$ cat config.mk
export PLATFORM = ihp-sg13g2
export DESIGN_NAME = seg7_scan_ctrl_flat
export DESIGN_NICKNAME = d
export VERILOG_FILES = /design/src/rtl/seg7_scan_ctrl_if.sv /design/src/rtl/seg7_scan_ctrl.sv /design/src/flat_wrapper.sv
export SDC_FILE = /design/constraint.sdc
export NUM_CORES = 1
export LEC_CHECK = 0
export ABC_AREA = 1
export BUFFER_PORTS_ARGS = -buffer_cell sg13g2_buf_2
export CAP_MARGIN = 30
export CORE_MARGIN = 17
export CORE_UTILIZATION = 60
export CTS_CLUSTER_SIZE = 7
export DETAILED_ROUTE_END_ITERATION = 8
export PLACE_DENSITY_LB_ADDON = 0.12
export REMOVE_ABC_BUFFERS = 1
export SETUP_SLACK_MARGIN = 0.1
export SLEW_MARGIN = 20
export SYNTH_ARGS = -nofsm -noshare
export SYNTH_HDL_FRONTEND = slang
export SYNTH_SLANG_ARGS = --single-unit
$ cat constraint.sdc
create_clock -name clk -period 2.3 [get_ports clk]
set_input_delay 0.115 -clock clk [delete_from_list [all_inputs] [get_ports clk]]
set_output_delay 0.115 -clock clk [all_outputs]
set_load 0.05 [all_outputs]
$ cat src/rtl/seg7_scan_ctrl_if.sv
// seg7_scan_ctrl_if
// Groups the value-load handshake and the display pins of seg7_scan_ctrl.
//   value      [15:0]  value to display, held stable while load_req is high
//   load_req           level request to capture value at the next frame boundary
//   load_ack           one-cycle pulse confirming the capture
//   frame_done         one-cycle pulse per completed four-digit frame
//   an         [3:0]   active-low digit enables, an[0] = least significant nibble
//   seg7       [6:0]   active-low segments, bit 6 = a .. bit 0 = g
// master: the value producer / board side.  slave: the scan controller.
interface seg7_scan_ctrl_if;
    logic [15:0] value;
    logic        load_req;
    logic        load_ack;
    logic        frame_done;
    logic [3:0]  an;
    logic [6:0]  seg7;

    modport master (
        output value, load_req,
        input  load_ack, frame_done, an, seg7
    );

    modport slave (
        input  value, load_req,
        output load_ack, frame_done, an, seg7
    );
endinterface

$ cat src/rtl/seg7_scan_ctrl.sv
// seg7_scan_ctrl
// Time-multiplexes one hex-to-seven-segment decoder across four common-anode
// digits. A prescaler divides each digit slot into DIV cycles; the first cycle
// of every slot is a dark guard cycle. A shadow register holding the displayed
// value only updates at frame boundaries, so a frame never mixes two values.
// Ports:
//   clk   rising-edge clock
//   rst   synchronous active-low reset
//   disp  seg7_scan_ctrl_if.slave (value/load handshake, an, seg7, frame_done)
// Parameters:
//   DIV       cycles per digit slot, >= 2
//   BLANK_LZ  1 = dark leading-zero digits 3..1 (digit 0 is always lit)
//
// state | meaning
// DIG0  | scanning digit 0 (least significant nibble)
// DIG1  | scanning digit 1
// DIG2  | scanning digit 2
// DIG3  | scanning digit 3; its last prescaler cycle is the frame boundary
module seg7_scan_ctrl #(
    parameter int DIV      = 4,
    parameter bit BLANK_LZ = 1'b1
) (
    input logic           clk,
    input logic           rst,
    seg7_scan_ctrl_if.slave disp
);
    localparam int PW = (DIV > 1) ? $clog2(DIV) : 1;
    localparam logic [PW-1:0] PMAX = PW'(DIV - 1);

    typedef enum logic [1:0] {DIG0, DIG1, DIG2, DIG3} digit_t;

    digit_t        digit, digit_nxt;
    logic [PW-1:0] pcnt, pcnt_nxt;
    logic [15:0]   shadow, shadow_nxt;
    logic [3:0]    an_q, an_nxt;
    logic [6:0]    seg7_q, seg7_nxt;
    logic          ack_q, ack_nxt;
    logic          fd_q, fd_nxt;
    logic [3:0]    nibble;
    logic [3:0]    blank;
    logic [1:0]    didx;
    logic          wrap;

    function automatic logic [6:0] seg_decode(input logic [3:0] n);
        case (n)
            4'h0: seg_decode = 7'b0000001;
            4'h1: seg_decode = 7'b1001111;
            4'h2: seg_decode = 7'b0010010;
            4'h3: seg_decode = 7'b0000110;
            4'h4: seg_decode = 7'b1001100;
            4'h5: seg_decode = 7'b0100100;
            4'h6: seg_decode = 7'b0100000;
            4'h7: seg_decode = 7'b0001111;
            4'h8: seg_decode = 7'b0000000;
            4'h9: seg_decode = 7'b0000100;
            4'hA: seg_decode = 7'b0001000;
            4'hB: seg_decode = 7'b1100000;
            4'hC: seg_decode = 7'b0110001;
            4'hD: seg_decode = 7'b1000010;
            4'hE: seg_decode = 7'b0110000;
            default: seg_decode = 7'b0111000;
        endcase
    endfunction

    always_ff @(posedge clk) begin
        if (!rst) begin
            digit  <= DIG0;
            pcnt   <= '0;
            shadow <= '0;
            an_q   <= 4'b1111;
            seg7_q <= 7'b1111111;
            ack_q  <= 1'b0;
            fd_q   <= 1'b0;
        end else begin
            digit  <= digit_nxt;
            pcnt   <= pcnt_nxt;
            shadow <= shadow_nxt;
            an_q   <= an_nxt;
            seg7_q <= seg7_nxt;
            ack_q  <= ack_nxt;
            fd_q   <= fd_nxt;
        end
    end

    always_comb begin
        digit_nxt  = digit;
        pcnt_nxt   = pcnt + 1'b1;
        shadow_nxt = shadow;
        ack_nxt    = 1'b0;
        fd_nxt     = 1'b0;
        didx       = digit;
        wrap       = (pcnt == PMAX);

        // A digit is dark only when it and every more significant nibble are zero.
        blank[3] = BLANK_LZ && (shadow[15:12] == 4'h0);
        blank[2] = blank[3] && (shadow[11:8] == 4'h0);
        blank[1] = blank[2] && (shadow[7:4] == 4'h0);
        blank[0] = 1'b0;

        unique case (digit)
            DIG0: nibble = shadow[3:0];
            DIG1: nibble = shadow[7:4];
            DIG2: nibble = shadow[11:8];
            DIG3: nibble = shadow[15:12];
        endcase

        if (wrap) begin
            pcnt_nxt = '0;
            unique case (digit)
                DIG0: digit_nxt = DIG1;
                DIG1: digit_nxt = DIG2;
                DIG2: digit_nxt = DIG3;
                DIG3: begin
                    digit_nxt = DIG0;
                    fd_nxt    = 1'b1;
                    if (disp.load_req) begin
                        shadow_nxt = disp.value;
                        ack_nxt    = 1'b1;
                    end
                end
            endcase
        end

        // The guard cycle keeps anodes dark while segments settle on the new digit.
        seg7_nxt = blank[didx] ? 7'b1111111 : seg_decode(nibble);
        an_nxt   = 4'b1111;
        if ((pcnt != '0) && !blank[didx]) begin
            an_nxt[didx] = 1'b0;
        end
    end

    assign disp.an         = an_q;
    assign disp.seg7       = seg7_q;
    assign disp.load_ack   = ack_q;
    assign disp.frame_done = fd_q;
endmodule
$ cat src/flat_wrapper.sv
// flat-port wrapper written by rule: the top's interface ports become plain ports
module seg7_scan_ctrl_flat 
#(
    parameter int DIV      = 4,
    parameter bit BLANK_LZ = 1'b1
)
  (clk, rst, disp_value, disp_load_req, disp_load_ack, disp_frame_done, disp_an, disp_seg7);
  seg7_scan_ctrl_if disp_i ();
  input logic clk;
  input logic rst;
  input wire logic [$bits(disp_i.value)-1:0] disp_value;
  input wire logic [$bits(disp_i.load_req)-1:0] disp_load_req;
  output wire logic [$bits(disp_i.load_ack)-1:0] disp_load_ack;
  output wire logic [$bits(disp_i.frame_done)-1:0] disp_frame_done;
  output wire logic [$bits(disp_i.an)-1:0] disp_an;
  output wire logic [$bits(disp_i.seg7)-1:0] disp_seg7;
  assign disp_i.value = disp_value;
  assign disp_i.load_req = disp_load_req;
  assign disp_load_ack = disp_i.load_ack;
  assign disp_frame_done = disp_i.frame_done;
  assign disp_an = disp_i.an;
  assign disp_seg7 = disp_i.seg7;
  seg7_scan_ctrl #(.DIV(DIV), .BLANK_LZ(BLANK_LZ)) u_core (.clk(clk), .rst(rst), .disp(disp_i));
endmodule
# After elaboration in Yosys (flattened, before gate mapping)
# Memories as Yosys holds them, arrays and structs flattened. A register that Yosys moved wholly into a read port is not among the register bits.
# Cells that the tools add are included.
totals:
  ff_bits: 26
  romBits: 112
  out_inout_bits: 13
  wordCells: 40
  memories: 1
mem_list:
  columns: ["name", "depth", "word_bits", "read_ports", "rd_clocked_by_memory_dff", "write_ports", "line_no", "rtl"]
  rows:
  - ["(name not given)", 16, 7, 1, 1, 0, "seg7_scan_ctrl.sv:45", "case (n)"]
classes:
  add_sub_neg: 1
  n_lt_le_gt_ge: 2
  n_eq_ne: 4
  muxes: 8
  bitwise_logic: 2
  n_reduce_logical: 16
op_table:
  columns: ["op", "count"]
  rows:
  - ["$pmux W4 S4", 1]
  - ["$logic_not A4 Y1", 3]
  - ["$pmux W2 S4", 1]
  - ["$eq A2 B2 Y1 const B", 3]
  - ["$reduce_and A3 Y1", 2]
  - ["$logic_and A1 B1 Y1", 4]
  - ["$mux W1", 4]
  - ["$not A4 Y4", 1]
  - ["$reduce_and A2 Y1", 2]
  - ["$reduce_or A2 Y1", 2]
  - ["$lt A2 B3 Y1 const B", 1]
  - ["$add A2 B1 Y2 const B", 1]
  - ["$bmux W1 S2", 1]
  - ["$demux W1 S2", 1]
  - ["$eq A2 B1 Y1 const B", 1]
  - ["$ge A2 B1 Y1 const B", 1]
  - ["$logic_not A2 Y1", 1]
  - ["$reduce_bool A2 Y1", 1]
  - ["$logic_not A1 Y1", 1]
  - ["$not A1 Y1", 1]

# Logic depth before layout (Yosys ltp)
logic_depth:
  depth_word: 8
  ltp_mapped: 11
  depth_no_buf: 10

# Least setup slack after synthesis
# OpenSTA, ideal clock, no wires.
synth_timing:
  path_kind: "register to register"
  startpoint: "reg u_core.digit[0], in the netlist u_core.didx[0]"
  endpoint: "reg u_core.seg7_q[3], in the netlist u_core.disp.seg7[3]"
  setup_ns: 0.119
  arrival_time_ns: 0.835
  t_required_ns: 2.181
  setup_slack_ns: 1.345
  path_stages_with_launch: 10
  n_path_buf: 1
  period_less_slack_ns: 0.955
  path_cell_list: "dfrbpq_1 buf_16 nor2_2 nand2_2 nand2_2 nor2_2 nand2_2 nand2_2 nand3_1 nand2_1"
synth_between:
  elab_chain_cells: 3
synth_lines:
  columns: ["element", "line_no", "rtl"]
  rows:
  - ["from (decl)", "seg7_scan_ctrl.sv:32", "digit_t digit, digit_nxt;"]
  - ["from (signal assigned)", "seg7_scan_ctrl.sv:75", "digit <= digit_nxt;"]
  - ["$bmux W1 S2", "seg7_scan_ctrl.sv:125", "seg7_nxt = blank[didx] ? 7'b1111111 : seg_decode(nibble);"]
  - ["$mux W1 (implied by the code)", "seg7_scan_ctrl.sv:125", null]
  - ["$reduce_or A2 Y1 (no line)", null, null]
  - ["to (decl)", "seg7_scan_ctrl.sv:36", "logic [6:0] seg7_q, seg7_nxt;"]
# Several ways; a longest one is shown, not always the timed one. The select of a mux whose other input is x is not followed.
# A chain may end at the register's enable or synchronous reset.

# Worst setup path after layout
layout_timing:
  startpoint: "reg u_core.digit[0], in the netlist u_core.didx[0]"
  endpoint: "reg u_core.shadow[1]"
layout_between:
  elab_chain_cells: 2
layout_lines:
  columns: ["element", "line_no", "rtl"]
  rows:
  - ["$eq A2 B2 Y1", "seg7_scan_ctrl.sv:109", "unique case (digit)"]
  - ["$reduce_and A3 Y1 (no line)", null, null]
  - ["to (signal assigned)", "seg7_scan_ctrl.sv:77", "shadow <= shadow_nxt;"]
  - ["to (decl)", "seg7_scan_ctrl.sv:34", "logic [15:0] shadow, shadow_nxt;"]
# Every way passes these cells.

==> results.txt <==
- Path type of the worst setup path: reg2reg
- Static leakage: 84.8 nW
* Clk_skew: 0.00478 ns
* Arrival time of the worst setup path: 1.37 ns
- The first detailed-routing pass took 4 iterations.
- Detailed Route Iter0 Violations: 82
- Number of remaining DRC errors: 0
- The worst setup path is launched from a flop.
- Flops & latches, synth: 33
- CTS placed an instance of sg13g2_buf_4 at the clock tree root.
- The initial antenna violation count came to 0.
* Share of layout cells above drive strength 1: 19.1%
- Setup repair after global routing left no endpoint under its margin.
* Detail-routed net length per standard cell: 16.3 um
* Per-instance average area after synthesis: 14.7 sq um
- Maximum operating frequency: 0.787 GHz
- Fill cells: 243
* Number of warning messages in the yosys log: 1
* Number of clock sinks: 33
- Clock latency on the worst-skew pair: 0.22 ns
- After clock tree synthesis, the clock-pin slew on the worst setup and hold paths is 0.04 ns.
- Count of buffers from port buffering: 31
- Registers take 1620 sq um.
- Buffers added to address setup during post-CTS repair amount to 0.
- The synthesized design spends more area on one cell type than any other, namely sg13g2_dfrbpq_1.
* Number of distinct standard cells referenced by the synthesized netlist: 23
- Largest net degree at the start of global routing: 9
* DIE HEIGHT: 106 um
- Final-layout worst hold slack: 0.0838 ns
- For the pin with the worst max-slew slack, the measured transition is 0.289 ns.
* Number of nets at the end of the flow: 307
- Area growth from synthesis to final layout: 19.6%
- On the worst path, the slowest cell contributes a delay of 0.25 ns.
* Max-fanout violation count: 0
- CTS Buffer Depth: 2
- Routability-driven placement finished with a final weighted congestion of 0.480.
- Total via count after detailed routing: 1,444
- Hold Crit Class: in2reg
- Fraction of post-synthesis cell area in the top cell type by area: 51.6%
* Chain of cells forming the critical path: nand2_2 -> inv_2 -> nand4_1 -> buf_1 -> buf_1 -> o21ai_1 -> a21oi_1
- The multi-input combinational cells in the finished layout cover a total of 1220 sq um.
* # Max-Cap Violations: 0
- CTS tree: done
- Area inside the core boundary: 4870 sq um
- Adding up every negative setup slack in the final design gives 0 ns.
- CTS H-Tree Depth: 3
- Post-route core utilization: 77.0%
* Setup violators final: 0
* Total number of tap cells: 0
* Post-cts repair resize count: 0
- Global-route congestion overflow total: 0
* WP data required: 2.40 ns
* Final routed wirelength across all metal layers: 4790 um
- Crit path max-delay cell type: sg13g2_nand4_1
* Hold Fails Final Rpt: 0
- Area of the die: 11,300 sq um
- I/O pin total: 32
- Summing every instance area after synthesis gives 3130 sq um.
* Ant diodes: 0
- PD cells: 303 nW/um^2
* Critical Path Sink Type: flop
- In this design, the critical path's most frequently occurring cell is sg13g2_buf_1.
- For this configuration, the core starts out at a cell density of 64.4%.
- The flow ran to the end, and the final reports show no timing, DRC or antenna violations.
- Of the synthesized area, sequential elements account for 51.6%.
- In this run the remaining antenna-violating nets after routing total 0.
* Library cell with the highest instance count after synthesis: sg13g2_nand2_1
- Ys flop type: sg13g2_dfrbpq_1
- Post-cts hold buffer count: 0
- GRT Overall Usage: 6.68%
- The die is 106 um wide.
- HPWL after detailed placement: 3870 um
- Share of the clock period used by the worst path after layout: 55.2%
- Cells taking the most area after synthesis: sg13g2_dfrbpq_1, sg13g2_nand2_1, sg13g2_a21oi_1
* Total CTS buffers: 9
- Vias in the first global route: 1,441
* Highest ir drop seen on vdd: 3.05 mV
- Tmin final: 1.27 ns
* Final count of pins violating max slew: 0
- In the synthesized netlist, the cells that appear most often are sg13g2_nand2_1, sg13g2_dfrbpq_1, sg13g2_inv_1.
* Global-route wire length before repair: 7980 um
* Vias/cell: 4.93
* Peak fanout along the critical path: 8
* Cell row count: 18
- The cell count after synthesis came out at 213.
- Max-slew headroom at the worst pin: 88.5%
[layout by cell type (no fill, tap or decap), drive strengths merged]
master and count:
nor3 4, a21o 1, o21ai 21, dfrbpq 33, nor2 28, a21oi 24, buf 49, nand2b 2
nand3 13, nand4 1, nand2 47, and2 1, tiehi 33, nor2b 2, inv 34
[metal layers]
| layer | up-vias | global-route usage, % | routed length (um) |
|---|---|---|---|
| Metal5 | - | 0 | 0 |
| Metal1 | 828 | - | - |
| Metal4 | 0 | 0 | 119 |
| Metal2 | 593 | 16.8 | 2510 |
| Metal3 | 23 | 10.6 | 2160 |
[power by group]
part	total, mW	internal, mW	switching (mW)
logic	0.0679	0.0213	0.0465
clock network	0.288	0.152	0.136
registers	0.781	0.777	0.00414
[path summary, 6_finish.rpt]
path                            slack (ns)  cells past startpoint                            end                   startpoint
worst max register to register        1.03                      7  u_core.shadow[1]$_SDFFE_PN0P_  u_core.didx[0]$_SDFFE_PN0P_
worst max-delay path                  1.03                      7  u_core.shadow[1]$_SDFFE_PN0P_  u_core.didx[0]$_SDFFE_PN0P_
worst min register to register        0.30                      1      u_core.pcnt[0]$_SDFF_PP0_    u_core.pcnt[0]$_SDFF_PP0_
worst min-delay path                  0.08                      3  u_core.shadow[5]$_SDFFE_PN0P_                          rst
[flip-flops by register name (all words and copies together) (netlist names)]
signal,count
u_core.didx,2
u_core.disp.an,4
u_core.disp.frame_done,1
u_core.disp.load_ack,1
u_core.disp.seg7,7
u_core.pcnt,2
u_core.shadow,16
[final cells by class]
class	instances	area share, %
multi-input cells	144	32.7
clock buffers	9	3.49
tie cells	33	6.39
flip-flops and latches	33	43.1
inverters	27	4.07
clock inverters	7	1.02
repair buffers	40	9.24
[stage by stage]
stage	power, mW	worst slack, ns	area [sq um]	cells
2_1_floorplan	0.830	0.543	3230	237
3_3_place_gp	0.856	1.08	3580	277
3_5_place_dp	0.857	1.03	3580	277
4_1_cts	1.15	1.01	3750	293
5_1_grt	1.18	0.879	3750	293
6_report	1.14	1.03	3750	293
[critical path, delay by kind of cell, from the launching register on]
kind	cells	cell delay (ns)
buf+inv	3	0.39
compound gates	2	0.16
simple gates	2	0.38
flops	1	0.23
[kinds of logic after synthesis]
family          synth area share (%)
flops                           51.6
buf+inv                         9.09
simple gates                    25.5
other cells                    0.232
compound gates                  13.6
Power figures use the tool's default switching activity.
